$ cat src/rtl/conv_rd_addr_gen.sv
// conv_rd_addr_gen: frame-level pixel read sequencer feeding the conv read bridge.
// Walks an IMG_W x IMG_H grid, issuing one pixel address at a time. It waits for
// the rising edge of the bridge's in_valid, then drops the address for exactly
// one cycle before moving to the next pixel. At the end of the frame it pulses
// frame_done.
module conv_rd_addr_gen #(
  parameter int unsigned IMG_W      = 32,
  parameter int unsigned IMG_H      = 32,
  parameter logic [27:0] PIX_STRIDE = 28'h040,
  parameter logic [27:0] ROW_PITCH  = 28'h800
) (
  input  logic        clk,
  input  logic        rst_n,
  input  logic        start,
  input  logic [27:0] base_addr,
  input  logic        conv_ready,
  input  logic        in_valid,
  output logic [27:0] rd_addr,
  output logic        addr_ena,
  output logic [9:0]  pix_x,
  output logic [9:0]  pix_y,
  output logic        busy,
  output logic        frame_done
);

  // Last column/row indices; the GAP cycle compares against these to decide
  // between a column step, a row step and end of frame.
  localparam logic [9:0] X_LAST = 10'(IMG_W - 1);
  localparam logic [9:0] Y_LAST = 10'(IMG_H - 1);

  typedef enum logic [2:0] {
    ST_IDLE  = 3'd0,
    ST_ISSUE = 3'd1,
    ST_WAIT  = 3'd2,
    ST_GAP   = 3'd3,
    ST_DONE  = 3'd4
  } state_t;

  state_t      state_r;
  state_t      state_s;
  logic [27:0] row_base_r;
  logic [27:0] row_base_s;
  logic [27:0] pix_ptr_r;
  logic [27:0] pix_ptr_s;
  logic [9:0]  pix_x_r;
  logic [9:0]  pix_x_s;
  logic [9:0]  pix_y_r;
  logic [9:0]  pix_y_s;
  logic        in_valid_q_r;
  logic        in_valid_rise_s;

  logic [27:0] rd_addr_s;
  logic        addr_ena_s;
  logic        busy_s;
  logic        frame_done_s;

  // A level-high in_valid counts only once, so completion is its rising edge.
  // The previous-cycle copy is kept in every state, which means a level that is
  // already high when WAIT is entered does not look like a new edge.
  assign in_valid_rise_s = in_valid & ~in_valid_q_r;

  // State, pointer and in_valid history registers.
  always_ff @(posedge clk or negedge rst_n) begin
    if (!rst_n) begin
      state_r      <= ST_IDLE;
      row_base_r   <= 28'h000_0000;
      pix_ptr_r    <= 28'h000_0000;
      pix_x_r      <= 10'd0;
      pix_y_r      <= 10'd0;
      in_valid_q_r <= 1'b0;
    end else begin
      state_r      <= state_s;
      row_base_r   <= row_base_s;
      pix_ptr_r    <= pix_ptr_s;
      pix_x_r      <= pix_x_s;
      pix_y_r      <= pix_y_s;
      in_valid_q_r <= in_valid;
    end
  end

  // Next-state, pointer-update and bridge-facing output decode.
  always_comb begin
    state_s      = state_r;
    row_base_s   = row_base_r;
    pix_ptr_s    = pix_ptr_r;
    pix_x_s      = pix_x_r;
    pix_y_s      = pix_y_r;
    rd_addr_s    = 28'h000_0000;
    addr_ena_s   = 1'b0;
    busy_s       = 1'b0;
    frame_done_s = 1'b0;

    case (state_r)
      ST_IDLE: begin
        if (start) begin
          row_base_s = base_addr;
          pix_ptr_s  = base_addr;
          pix_x_s    = 10'd0;
          pix_y_s    = 10'd0;
          state_s    = ST_ISSUE;
        end else begin
          state_s    = ST_IDLE;
        end
      end

      ST_ISSUE: begin
        busy_s = 1'b1;
        // The request goes out in the same cycle conv_ready is seen, so the
        // address appears without an extra cycle of latency.
        if (conv_ready) begin
          rd_addr_s  = pix_ptr_r;
          addr_ena_s = 1'b1;
          state_s    = ST_WAIT;
        end else begin
          state_s    = ST_ISSUE;
        end
      end

      ST_WAIT: begin
        // conv_ready is not looked at here: once a pixel is requested it
        // stays outstanding until the bridge reports it complete.
        busy_s     = 1'b1;
        rd_addr_s  = pix_ptr_r;
        addr_ena_s = 1'b1;
        if (in_valid_rise_s) begin
          state_s = ST_GAP;
        end else begin
          state_s = ST_WAIT;
        end
      end

      ST_GAP: begin
        // One idle cycle on the address lines lets the bridge clear its
        // address before the next pixel. The pointers advance here.
        busy_s = 1'b1;
        if (pix_x_r != X_LAST) begin
          pix_x_s   = pix_x_r + 10'd1;
          pix_ptr_s = pix_ptr_r + PIX_STRIDE;
          state_s   = ST_ISSUE;
        end else if (pix_y_r != Y_LAST) begin
          // Rows may be padded, so the next row starts from the previous
          // row base rather than from the end of the previous row.
          pix_x_s    = 10'd0;
          pix_y_s    = pix_y_r + 10'd1;
          row_base_s = row_base_r + ROW_PITCH;
          pix_ptr_s  = row_base_r + ROW_PITCH;
          state_s    = ST_ISSUE;
        end else begin
          // Last pixel: the coordinates stay on it until the next start.
          state_s = ST_DONE;
        end
      end

      ST_DONE: begin
        frame_done_s = 1'b1;
        state_s      = ST_IDLE;
      end

      default: begin
        state_s = ST_IDLE;
      end
    endcase
  end

  assign rd_addr    = rd_addr_s;
  assign addr_ena   = addr_ena_s;
  assign busy       = busy_s;
  assign frame_done = frame_done_s;
  assign pix_x      = pix_x_r;
  assign pix_y      = pix_y_r;

endmodule

$ cat config.mk
export PLATFORM = ihp-sg13g2
export DESIGN_NAME = conv_rd_addr_gen
export DESIGN_NICKNAME = d
export VERILOG_FILES = /design/src/rtl/conv_rd_addr_gen.sv
export SDC_FILE = /design/constraint.sdc
export NUM_CORES = 1
export LEC_CHECK = 0
export BUFFER_PORTS_ARGS = -buffer_cell sg13g2_buf_2
export CORE_MARGIN = 24
export CORE_UTILIZATION = 40
export CTS_CLUSTER_SIZE = 6
export DETAILED_ROUTE_END_ITERATION = 8
export GPL_TIMING_DRIVEN = 0
export PLACE_DENSITY_LB_ADDON = 0.3
export SLEW_MARGIN = 10
export SYNTH_ARGS = -nofsm -noshare
export SYNTH_HDL_FRONTEND = slang
export SYNTH_SLANG_ARGS = --single-unit
$ cat constraint.sdc
create_clock -name clk -period 1.3 [get_ports clk]
set_clock_uncertainty 0.05 [all_clocks]
set_input_delay 0.26 -clock clk [delete_from_list [all_inputs] [get_ports clk]]
set_output_delay 0.26 -clock clk [all_outputs]
set_load 0.05 [all_outputs]
$ cat ihp-sg13g2_excerpts/config.mk
# Some lines of ihp-sg13g2/config.mk
# The design's config.mk overrides what is set with ?=.
export DONT_USE_CELLS += \
sg13g2_lgcp_1 \
sg13g2_sighold \
sg13g2_slgcp_1 \
sg13g2_dfrbp_2
export CORE_MARGIN ?= 17.5
export PLACE_DENSITY ?= 0.65
export MIN_ROUTING_LAYER    ?= Metal2
export MAX_ROUTING_LAYER    ?= Metal5
$ cat ihp-sg13g2_excerpts/tech.lef
# Some lines of ihp-sg13g2/lef/sg13g2_tech.lef
LAYER Metal1
  TYPE ROUTING ;
  DIRECTION HORIZONTAL ;
  PITCH 0.42 ;
  WIDTH 0.16 ;
END Metal1
LAYER Metal2
  TYPE ROUTING ;
  DIRECTION VERTICAL ;
  PITCH 0.48 ;
  WIDTH 0.20 ;
END Metal2
LAYER Metal3
  TYPE ROUTING ;
  DIRECTION HORIZONTAL ;
  PITCH 0.42 ;
  WIDTH 0.20 ;
END Metal3
LAYER Metal4
  TYPE ROUTING ;
  DIRECTION VERTICAL ;
  PITCH 0.48 ;
  WIDTH 0.20 ;
END Metal4
LAYER Metal5
  TYPE ROUTING ;
  DIRECTION HORIZONTAL ;
  PITCH 0.42 ;
  WIDTH 0.20 ;
END Metal5
# Some lines of ihp-sg13g2/lef/sg13g2_stdcell.lef
SITE CoreSite
  CLASS CORE ;
  SIZE 0.48 BY 3.78 ;
END CoreSite
$ cat ihp-sg13g2_excerpts/setRC.tcl
# Some lines of ihp-sg13g2/setRC.tcl
# Resistance in kohm and capacitance in pF, per um of wire. Final timing uses extracted values instead.
set_layer_rc -layer Metal2 -resistance 2.53519E-03 -capacitance 1.69121E-04
set_layer_rc -layer Metal3 -resistance 1.54329E-03 -capacitance 1.82832E-04
set_layer_rc -layer Metal4 -resistance 6.31424E-04 -capacitance 1.66454E-04
set_layer_rc -layer Metal5 -resistance 6.84051E-04 -capacitance 8.57431E-05
set_wire_rc -signal -resistance 2.07259E-03 -capacitance 1.73072E-04
set_wire_rc -clock -resistance 2.48603E-03 -capacitance 1.44812E-04
$ cat ihp-sg13g2_excerpts/cells.lib
/* Excerpt of the cell library that the flow read, with its values unchanged. It holds, for a
   selection of cell families, the type with the most total area after synthesis of run 1. Some
   cells of the worst setup path after synthesis of run 1 are included. Delay tables are given for
   some arcs of that path, cut to the rows and columns near its slews and loads. Other cells,
   attributes and tables are omitted. */
/* ihp-sg13g2/lib/sg13g2_stdcell_typ_1p20V_25C.lib */
library (sg13g2_stdcell_typ_1p20V_25C) {
  delay_model : table_lookup;
  capacitive_load_unit (1,pf);
  leakage_power_unit : "1pW";
  time_unit : "1ns";
  voltage_unit : "1V";
  nom_temperature : 25;
  nom_voltage : 1.2;
  operating_conditions (sg13g2_stdcell_typ_1p20V_25C) {
    process : 1;
    temperature : 25;
    voltage : 1.2;
  }
  lu_table_template (TIMING_DELAY_7x7ds1) {
    variable_1 : input_net_transition;
    variable_2 : total_output_net_capacitance;
  }
  cell (sg13g2_a21oi_1) {
    area : 9.072;
    cell_leakage_power : 114.477;
    pin (Y) {
      direction : "output";
      function : "!((A1*A2)+B1)";
    }
    pin (A1) {
      direction : "input";
      capacitance : 0.00301392;
    }
    pin (A2) {
      direction : "input";
      capacitance : 0.00304949;
    }
    pin (B1) {
      direction : "input";
      capacitance : 0.00287829;
    }
  }
  cell (sg13g2_and2_1) {
    area : 9.072;
    cell_leakage_power : 137.61;
    pin (X) {
      direction : "output";
      function : "(A*B)";
    }
    pin (A) {
      direction : "input";
      capacitance : 0.00254256;
    }
    pin (B) {
      direction : "input";
      capacitance : 0.00253612;
    }
  }
  cell (sg13g2_and4_1) {
    area : 14.5152;
    pin (X) {
      direction : "output";
      function : "(A*B*C*D)";
      timing () {
        related_pin : "B";
        timing_sense : positive_unate;
        timing_type : combinational;
        cell_rise (TIMING_DELAY_7x7ds1) {
          index_1 ("0.0966, 0.174, 0.3294, 0.6408");
          index_2 ("0.001, 0.0234");
          values ( \
            "0.157046, 0.240545", \
            "0.18056, 0.26552", \
            "0.217087, 0.304998", \
            "0.270831, 0.3647" \
          );
        }
      }
    }
    pin (A) {
      direction : "input";
      capacitance : 0.00236977;
    }
    pin (B) {
      direction : "input";
      capacitance : 0.00249579;
    }
    pin (C) {
      direction : "input";
      capacitance : 0.00249119;
    }
    pin (D) {
      direction : "input";
      capacitance : 0.00249915;
    }
  }
  cell (sg13g2_buf_2) {
    area : 9.072;
    pin (X) {
      direction : "output";
      function : "A";
      timing () {
        related_pin : "A";
        timing_sense : positive_unate;
        timing_type : combinational;
        cell_rise (TIMING_DELAY_7x7ds1) {
          index_1 ("0.0186, 0.0966");
          index_2 ("0.001, 0.0468, 0.078");
          values ( \
            "0.0560683, 0.126202, 0.169967", \
            "0.0935084, 0.164723, 0.20844" \
          );
        }
      }
    }
    pin (A) {
      direction : "input";
      capacitance : 0.00261926;
    }
  }
  cell (sg13g2_dfrbpq_1) {
    area : 48.9888;
    cell_leakage_power : 510.516;
    pin (Q) {
      direction : "output";
      function : "IQ";
      timing () {
        related_pin : "CLK";
        timing_sense : non_unate;
        timing_type : rising_edge;
        cell_rise (TIMING_DELAY_7x7ds1) {
          index_1 ("0.0186, 0.0966, 0.174");
          index_2 ("0.0648, 0.108");
          values ( \
            "0.336742, 0.456284", \
            "0.374646, 0.494267", \
            "0.400172, 0.519756" \
          );
        }
      }
    }
    pin (CLK) {
      direction : "input";
      capacitance : 0.00276968;
    }
    pin (D) {
      direction : "input";
      capacitance : 0.00141962;
    }
    pin (RESET_B) {
      direction : "input";
      capacitance : 0.00508666;
    }
    ff (IQ,IQN) {
      clear : "RESET_B'";
      clocked_on : "CLK";
      next_state : "D";
    }
  }
  cell (sg13g2_nand4_1) {
    area : 10.8864;
    pin (Y) {
      direction : "output";
      function : "!(A*B*C*D)";
      timing () {
        related_pin : "C";
        timing_sense : negative_unate;
        timing_type : combinational;
        cell_fall (TIMING_DELAY_7x7ds1) {
          index_1 ("0.0186, 0.0966, 0.174");
          index_2 ("0.001, 0.0234");
          values ( \
            "0.0791897, 0.257114", \
            "0.10484, 0.287102", \
            "0.122763, 0.31317" \
          );
        }
      }
    }
    pin (A) {
      direction : "input";
      capacitance : 0.00287103;
    }
    pin (B) {
      direction : "input";
      capacitance : 0.00301034;
    }
    pin (C) {
      direction : "input";
      capacitance : 0.00302907;
    }
    pin (D) {
      direction : "input";
      capacitance : 0.00299934;
    }
  }
  cell (sg13g2_nor2_1) {
    area : 7.2576;
    cell_leakage_power : 82.9235;
    pin (Y) {
      direction : "output";
      function : "!(A+B)";
    }
    pin (A) {
      direction : "input";
      capacitance : 0.00304068;
    }
    pin (B) {
      direction : "input";
      capacitance : 0.00291906;
    }
  }
  cell (sg13g2_o21ai_1) {
    area : 9.072;
    cell_leakage_power : 126.64;
    pin (Y) {
      direction : "output";
      function : "!((A1+A2)*B1)";
    }
    pin (A1) {
      direction : "input";
      capacitance : 0.00337155;
    }
    pin (A2) {
      direction : "input";
      capacitance : 0.0033406;
    }
    pin (B1) {
      direction : "input";
      capacitance : 0.00320963;
    }
  }
}
; Yosys cells after proc, flatten, opt, wreduce, memory -nomap -nowiden
; Cells that the tools add are included.
[totals]
regBits = 80
in_bits = 33
elab_cells = 52
[op_classes]
add_sub_neg = 4
eq_ne = 10
n_mux = 25
bitwise = 2
n_reduce_logical = 5
[ops]
columns = op, count
row1 = $pmux W28 S2, 3
row2 = $mux W28, 5
row3 = $mux W10, 5
row4 = $pmux W10 S2, 2
row5 = $add A28 B12 Y28 const B, 1
row6 = $add A28 B7 Y28 const B, 1
row7 = $add A10 B1 Y10 const B, 2
row8 = $ne A10 B5 Y1 const B, 2
row9 = $pmux W3 S4, 1
row10 = $eq A3 B2 Y1 const B, 2
row11 = $mux W3, 2
row12 = $ne A2 B2 Y1 const B, 3
row13 = $mux W1, 5
row14 = $reduce_and A4 Y1, 1
row15 = $eq A3 B1 Y1 const B, 1
row16 = $eq A3 B3 Y1 const B, 1
row17 = $logic_not A3 Y1, 1
row18 = $ne A3 B3 Y1 const B, 1
row19 = $reduce_and A3 Y1, 1
row20 = $reduce_or A3 Y1, 1
row21 = $mux W2, 1
row22 = $pmux W1 S2, 1
row23 = $reduce_bool A2 Y1, 1
row24 = $and A1 B1 Y1, 1
row25 = $not A1 Y1, 1

; Depth between registers and ports, before layout
; Gate-level depths: netlist of run 1.
[logic_depth]
depth_word = 4
depth_mapped = 10
ltp_nobuf = 6

; Least setup slack after synthesis of run 1
; OpenSTA, ideal clock, no wires.
[synth_timing]
path_type = reg2reg
startpoint = reg pix_x_r[0], in the netlist pix_x[0]
endpoint = reg pix_y_r[9], in the netlist pix_y[9]
setup_time_ns = 0.118
arrival_ns = 1.379
required_ns = 1.132
path_slack_ns = -0.247
path_stages_with_launch = 9
path_buffers = 2
period_less_slack_ns = 1.547
path_cell_list = dfrbpq_1 > and4_1 > buf_2 > nand4_1 > buf_4 > nand2_2 > and4_1 > nand4_1 > mux2_1
[synth_between]
elab_chain_len = 3
[synth_lines]
columns = item, line_no
row1 = "start, declared", 45  ; logic [9:0] pix_x_r;
row2 = "start signal, assigned", 75  ; pix_x_r <= pix_x_s;
row3 = $ne A10 B5 Y1, 136  ; if (pix_x_r != X_LAST) begin
row4 = $ne A2 B2 Y1 (no source line), n/a
row5 = $reduce_and A4 Y1 (no source line), n/a
row6 = "end signal, assigned", 76  ; pix_y_r <= pix_y_s;
row7 = "end, declared", 47  ; logic [9:0] pix_y_r;
; No other way between the ends.
; A chain may end at the register's enable or synchronous reset.

; Final worst setup path of run 1
[layout_timing]
startpoint = reg pix_y_r[5], in the netlist pix_y[5]
endpoint = reg pix_ptr_r[17]
[layout_between]
elab_chain_len = 3
[layout_lines]
columns = item, line_no
row1 = $ne A10 B5 Y1, 140  ; end else if (pix_y_r != Y_LAST) begin
row2 = $ne A3 B3 Y1 (no source line), n/a
row3 = $reduce_and A3 Y1 (no source line), n/a
row4 = "end signal, assigned", 74  ; pix_ptr_r <= pix_ptr_s;
row5 = "end, declared", 43  ; logic [27:0] pix_ptr_r;
; No other way between the ends.

; The excerpt's cells in the synthesized netlist of run 1
[synth_cell_usage]
columns = lib_cell, count, area_um2
row1 = dfrbpq_1, 80, 3919.1
row2 = o21ai_1, 58, 526.2
row3 = a21oi_1, 53, 480.8
row4 = and2_1, 42, 381.0
row5 = nor2_1, 52, 377.4
row6 = buf_2, 18, 163.3
row7 = nand4_1, 14, 152.4
row8 = and4_1, 9, 130.6
row9 = other types (28), 271, 2899.0
row10 = all cells, 597, 9029.8

; Slew, load and delay along the worst setup path after synthesis of run 1
; OpenSTA, ideal clock, no wires.
[synth_launch]
path_type = reg2reg
launch_clock_arrival_ns = 0.0000
[synth_arcs]
columns = lib_cell, pins, edge_in_out, input_transition_ns, output_load_pF, arc_delay_ns, t_out_ns
row1 = dfrbpq_1, CLK -> Q, rise -> rise, 0.0000, 0.0681, 0.3368, 0.3368
row2 = and4_1, B -> X, rise -> rise, 0.2822, 0.0027, 0.2124, 0.5492
row3 = buf_2, A -> X, rise -> rise, 0.0438, 0.0142, 0.0885, 0.6377
row4 = nand4_1, C -> Y, rise -> fall, 0.0416, 0.0036, 0.1071, 0.7448
row5 = buf_4, A -> X, fall -> fall, 0.1162, 0.0182, 0.1183, 0.8632
row6 = nand2_2, B -> Y, fall -> rise, 0.0323, 0.0144, 0.0490, 0.9122
row7 = and4_1, D -> X, rise -> rise, 0.0478, 0.0082, 0.1769, 1.0891
row8 = nand4_1, D -> Y, rise -> fall, 0.0641, 0.0050, 0.1302, 1.2192
row9 = mux2_1, S -> X, fall -> rise, 0.1311, 0.0014, 0.1594, 1.3786
[synth_capture]
arrival_ns = 1.3786
required_ns = 1.1320
path_slack_ns = -0.2466

==> impl_metrics.csv, run 1 <==
group,metric,value,unit
job,maxCapViolations,0,
pwr,vdd_ir_drop_max,17000,uV
synthesis,synth_area_leaders,"dfrbpq_1 (43%), o21ai_1 (5.8%), a21oi_1 (5.3%)",
global_route,first_global_vias,5462,
routing,drtIter0Drc,476,
routing,route.metal3.wl,12.4,mm
cts,clk_latency,300,ps
routing,metal2_length,14.3,mm
synthesis,syn-num-nets,630,
routing,drtAntennaViolNets,0,
synthesis,synth_top_area_cell,"dfrbpq_1",
finish,drive_gt1_frac,0.420,
place,placed_area,0.0104,sq mm
status,violations,"max-fanout violations, negative setup slack",
cts,cts_buffers,17,
cts,h-tree-depth,4,
sta,setup_viol,103,
synthesis,synth-compound-area-share,0.155,
setup_path,cp-end-kind,"flop",
finish,final_area,0.0145,sq mm
cts,clockBufferDepth,2,
synthesis,syn_avg_cell_area,15.1,sq um
routing,via_per_inst,6.72,
finish,fill_cells,983,
routing,dr_wl_metal4,2.89,mm
place,hpwl,19.6,mm
floorplanning,num_rows,39,
global_route,grtUsageTotal,0.0947,
setup_path,path_class,"flop to flop",
sta,fin_crit_sh,1.22,
floorplanning,die_x,198,um
global_route,antenna_found_initial,0,
floorplanning,io_pins,84,
status,status,"finished with violations",
synthesis,syn-cell-area,0.00903,sq mm
synthesis,ys_seq_area_frac,0.434,
finish,area_delta_synth_final,60.5,%
routing,drc,0,
sta,post-route-worst-setup-slack,-285,ps
routing,top_layer,"Metal5",
synthesis,synth-xor-area-share,0.0482,
worst_hold_path,hold_path_class,"primary input to flop",
synthesis,synthSimpleGateAreaFrac,0.261,
synthesis,yosys_register_bits,80,
routing,first_pass_iters,5,
setup_path,arrival,1700,ps
global_route,grt_pass1_wl,41.2,mm
synthesis,syn_inst,597,
routing,via_count,5823,
pwr,p_total,16.4,mW
sta,slew_violations,0,
floorplanning,floorplan.core_area,0.0221,sq mm
synthesis,synth_top_area_share,0.434,
floorplanning,chipHeight,198,um
global_route,grt-ovfl-total,0,
synthesis,synth_warnings,1,
finish,mostFrequentLayoutCells,"buf_1 (104), buf_8 (92), buf_2 (68), o21ai_1 (58), dfrbpq_1 (57)",
pwr,powerDensity,1130,mW/mm^2
setup_path,cp_max_fo,3,
sta,hold_viol,0,
finish,fin_nets,887,
sta,relSlewSlack,0.885,
finish,diodes,0,
floorplanning,tapcell.inserted,0,
floorplanning,initial_core_util,0.408,
global_route,grt_max_degree,17,
setup_path,cp_data_required_time,1410,ps
routing,wl_per_cell,34.3,um
setup_path,startpoint_type,"flop",
place,portBuffers,83,
synthesis,synth_comb_area_leader,"simple AND/OR/NAND/NOR gates",
routing,drt-total-wl,29.7,mm
finish,mostFrequentLayoutCell,"buf_1",
synthesis,synthMuxAreaShare,0.0201,
cts,cts_root_buf,"buf_8",
synthesis,ys_types,36,
sta,tightestPinTransition,288,ps
sta,min_period,1580,ps
sta,grt_setup_unrepaired,"true",
sta,hold_ws,96.5,ps
pwr,power_leakage,657,nW
cts,cts_tree,"built",
cts,cts.sinks,80,
cts,clkTransAtPathRegs,30,ps
sta,fanout_violations,1,
place,gp_congestion,0.518,
floorplanning,die-area,0.0393,sq mm
sta,fmax,0.631,GHz
==> synthesized netlist by cell type <==
cell and number:
nand3b_1 2, dfrbpq_1 80, nand2b_1 6, xor2_1 12
buf_1 18, nor2b_2 1, mux2_1 10, a21o_2 1
nor3_2 4, o21ai_1 58, nor2_1 52, nand2_2 2
a21oi_2 1, nor3_1 23, nand4_1 14, and3_2 1
buf_8 7, a21oi_1 53, xnor2_1 18, nor4_1 4
or3_1 2, and3_1 8, nand3_1 29, buf_4 8
a221oi_1 12, or2_1 5, a21o_1 5, nor4_2 3
buf_2 18, and2_1 42, nor2b_1 4, and4_1 9
nor2_2 4, inv_1 29, a22oi_1 12, nand2_1 40
==> worst paths after layout <==
kind,startpoint,endpoint,slack [ps],cells past startpoint
min in group asynchronous,rst_n,row_base_r[0]$_DFFE_PN0P_,270,2
worst max register to register,pix_y[5]$_DFFE_PN0P_,pix_ptr_r[17]$_DFFE_PN0P_,-280,11
worst min register to register,pix_ptr_r[1]$_DFFE_PN0P_,pix_ptr_r[1]$_DFFE_PN0P_,230,2
worst max-delay path,pix_y[5]$_DFFE_PN0P_,pix_ptr_r[17]$_DFFE_PN0P_,-280,11
worst min-delay path,base_addr[7],row_base_r[7]$_DFFE_PN0P_,100,3
max in group asynchronous,rst_n,pix_ptr_r[21]$_DFFE_PN0P_,300,4
==> what timing repair did <==
item / in CTS / in global routing
endpoints found under the hold margin: 1 / 0
hold buffers: 1 / 0
resized for setup: 273 / 73
pin swaps: 63 / 47
endpoints found under the setup margin: 106 / 108
setup buffers: 74 / 47
==> area by class of cell <==
cell class,instances,area [sq um],share of cell area
inverters,29,158,0.0109
plain buffers,45,907,0.0626
flip-flops and latches,80,3960,0.273
clock buffers,32,858,0.0592
multi-input cells,437,4860,0.335
repair buffers,244,3750,0.259
==> state kept, by name (all words and copies together) (netlist names) <==
register,flops
row_base_r,28
pix_y,10
pix_ptr_r,28
state_r,3
in_valid_q_r,1
pix_x,10
==> stage by stage <==
stage / utilization / std cells / worst slack [ps] / TNS (ps)
3_3_place_gp: 0.453 / 680 / -315 / -37470
2_1_floorplan: - / 597 / -110 / -2380
3_5_place_dp: 0.469 / 728 / -711 / -43670
4_1_cts: 0.616 / 825 / -241 / -13090
6_report: 0.654 / 867 / -285 / -17660
5_1_grt: 0.654 / 867 / -418 / -28700
==> layer usage <==
| metal | GRT usage | up-vias |
|---|---|---|
| Metal1 | - | 2664 |
| Metal4 | 0.00895 | 17 |
| Metal3 | 0.146 | 412 |
| Metal5 | 0 | - |
| Metal2 | 0.234 | 2730 |
==> worst max-delay path: stages (launching register included) <==
cell and delay [ps]:
dfrbpq_2 200, nor4_2 160, and4_1 200, buf_8 90, o21ai_1 100, buf_4 110, buf_8 80, and2_2 100
buf_8 90, buf_8 70, buf_8 70, a221oi_1 140
==> power by group <==
part           total (mW)  switching (mW)  internal, mW
Clock                2.89           0.922          1.97
Combinational        8.30            3.91          4.39
Sequential           5.18           0.538          4.64
Total                16.4            5.37          11.0
==> logic make-up after synthesis <==
kind of cell	Yosys count
buf+inv	80
compound gates	142
flops	80
xor+xnor	30
simple gates	255
mux	10
No activity file was read; power rests on OpenSTA's default activity.
==> run 2, diff against run 1 <==
--- a/constraint.sdc
+++ b/constraint.sdc
@@ -4,2 +4,2 @@
 set_output_delay 0.26 -clock clk [all_outputs]
-set_load 0.05 [all_outputs]
+set_load 0.02 [all_outputs]
==> run 2 against run 1 <==
The run still ends with max-fanout violations, negative setup slack unresolved. Total power down 9.6%. Critical path depth down 1. Fmax up 1.6%. Sequential cell count unchanged. Core utilization down 4.4 points. Sequential share of layout area up 2.0 points. Cell count down 2.7%. Setup slack better by 25 ps. Global-route usage about the same. Die area unchanged.
==> impl_metrics.csv, run 2 (same netlist as run 1, synthesis figures left out) <==
group,metric,value,unit
job,maxCapViolations,0,
worst_hold_path,holdCritStartpoint,"base_addr[10]",
sta,post-route-worst-setup-slack,-260,ps
floorplanning,initial_core_util,0.408,
sta,fin_crit_sh,1.20,
finish,postLayoutCoreUtil,0.610,
setup_path,cp-end-kind,"flop",
sta,hold_ws,90.9,ps
place,portBuffers,83,
cts,h-tree-depth,4,
place,placed_area,0.0102,sq mm
sta,setup_viol,100,
floorplanning,chipHeight,198,um
sta,fanout_violations,1,
pwr,power_leakage,683,nW
sta,final.setup.tns,-16180,ps
cts,cts.sinks,80,
place,hpwl,19.6,mm
pwr,vdd_ir_drop_max,31800,uV
routing,drc,0,
worst_hold_path,hold_end,"row_base_r[10]$_DFFE_PN0P_",
cts,clkTransAtPathRegs,30,ps
sta,fmax,0.641,GHz
sta,slew_violations,0,
sta,hold_viol,0,
finish,area_delta_synth_final,49.7,%
pwr,powerDensity,1090,mW/mm^2
global_route,antenna_found_initial,0,
global_route,grt_pass1_wl,41.3,mm
floorplanning,die_x,198,um
setup_path,reg2reg_depth,10,
setup_path,cp_data_required_time,1430,ps
cts,clockBufferDepth,2,
setup_path,path_class,"flop to flop",
routing,first_pass_iters,4,
cts,cts_buffers,17,
sta,tightestPinTransition,306,ps
cts,clk_latency,300,ps
status,status,"finished with violations",
floorplanning,io_pins,84,
finish,mostFrequentLayoutCells,"buf_1 (100), buf_2 (91), buf_8 (61), o21ai_1 (58), dfrbpq_1 (56)",
routing,drtIter0Drc,395,
place,place_inst,727,
setup_path,critPathSlowestCell,"dfrbpq_2",
finish,final_area,0.0135,sq mm
finish,fin_nets,867,
setup_path,crit-reg2reg-launch,"state_r[1]$_DFF_PN0_",
setup_path,path_cells,"buf_1 -> nand3b_1 -> buf_2 -> o21ai_1 -> buf_4 -> buf_8 -> and2_2 -> buf_8 -> buf_16 -> mux2_1",
global_route,grt-ovfl-total,0,
floorplanning,floorplan.core_area,0.0221,sq mm
routing,wl_per_cell,32.7,um
sta,relSlewSlack,0.878,
finish,reg_top3,"pix_ptr_r: 28 flops, row_base_r: 28 flops",
setup_path,crit_top_cell,"buf_8",
setup_path,cp_max_fo,8,
sta,min_period,1560,ps
worst_hold_path,hold_path_class,"primary input to flop",
floorplanning,num_rows,39,
finish,mostFrequentLayoutCell,"buf_1",
global_route,first_global_vias,5612,
status,violations,"max-fanout violations, negative setup slack",
floorplanning,tapcell.inserted,0,
setup_path,arrival,1690,ps
setup_path,rr_endpoint,"row_base_r[19]$_DFFE_PN0P_",
place,gp_congestion,0.533,
routing,via_count,5574,
finish,drive_gt1_frac,0.364,
setup_path,worst_path_largest_cell_delay,200,ps
setup_path,startpoint_type,"flop",
sta,grt_setup_unrepaired,"true",
routing,drt-total-wl,27.6,mm
cts,cts_tree,"built",
global_route,grtUsageTotal,0.0943,
routing,via_per_inst,6.60,
floorplanning,die-area,0.0393,sq mm
pwr,p_total,14.8,mW
finish,finalNonFillerCells,844,
worst_hold_path,min_path_cells,3,
finish,diodes,0,
routing,drtAntennaViolNets,0,
place,preCtsSetupSlack,-676,ps
setup_path,reg2reg_slack,-260,ps
global_route,grt_max_degree,17,
cts,cts_root_buf,"buf_8",
==> run 2: what timing repair did <==
action	4_1_cts	5_1_grt
setup endpoints to repair	107	106
resized for setup	220	62
hold buffers	1	0
setup buffers	89	16
hold endpoints to repair	1	0
gates cloned	0	0
pin swaps	71	37
==> run 2: worst max-delay path by stage <==
stage / from / end / depth (start not counted)
final: state_r[1]$_DFF_PN0_ / row_base_r[19]$_DFFE_PN0P_ / 10
after global routing: state_r[0]$_DFF_PN0_ / rd_addr[19] / 7
after CTS: state_r[0]$_DFF_PN0_ / rd_addr[19] / 7
after detailed placement: start / row_base_r[19]$_DFFE_PN0P_ / 11
after global placement: state_r[0]$_DFF_PN0_ / rd_addr[6] / 6
after floorplan: pix_x[2]$_DFFE_PN0P_ / row_base_r[19]$_DFFE_PN0P_ / 9
==> run 2: critical path: cells and delay by family (launching register included) <==
family	cells	cell delay, ps
simple gates	2	240
buf+inv	6	600
compound gates	1	200
mux	1	150
flops	1	200
==> run 2: cell type report <==
class | instances | area, sq um
Buffer | 42 | 709
Clock buffer | 29 | 836
Fill cell | 1095 | 8630
Inverter | 29 | 158
Multi-Input combinational cell | 437 | 4720
Sequential cell | 80 | 3960
Timing Repair Buffer | 227 | 3130
==> run 2: metal layers <==
| layer | routed length (um) | track usage |
|---|---|---|
| Metal2 | 13500 | 0.236 |
| Metal3 | 11800 | 0.145 |
| Metal4 | 2150 | 0.00499 |
| Metal5 | 220 | 0.00134 |
==> run 2: power by group <==
part | internal, mW | total, mW | switching [mW]
Clock | 1.94 | 2.82 | 0.872
Combinational | 3.66 | 6.84 | 3.18
Sequential | 4.64 | 5.13 | 0.489
Total | 10.2 | 14.8 | 4.55
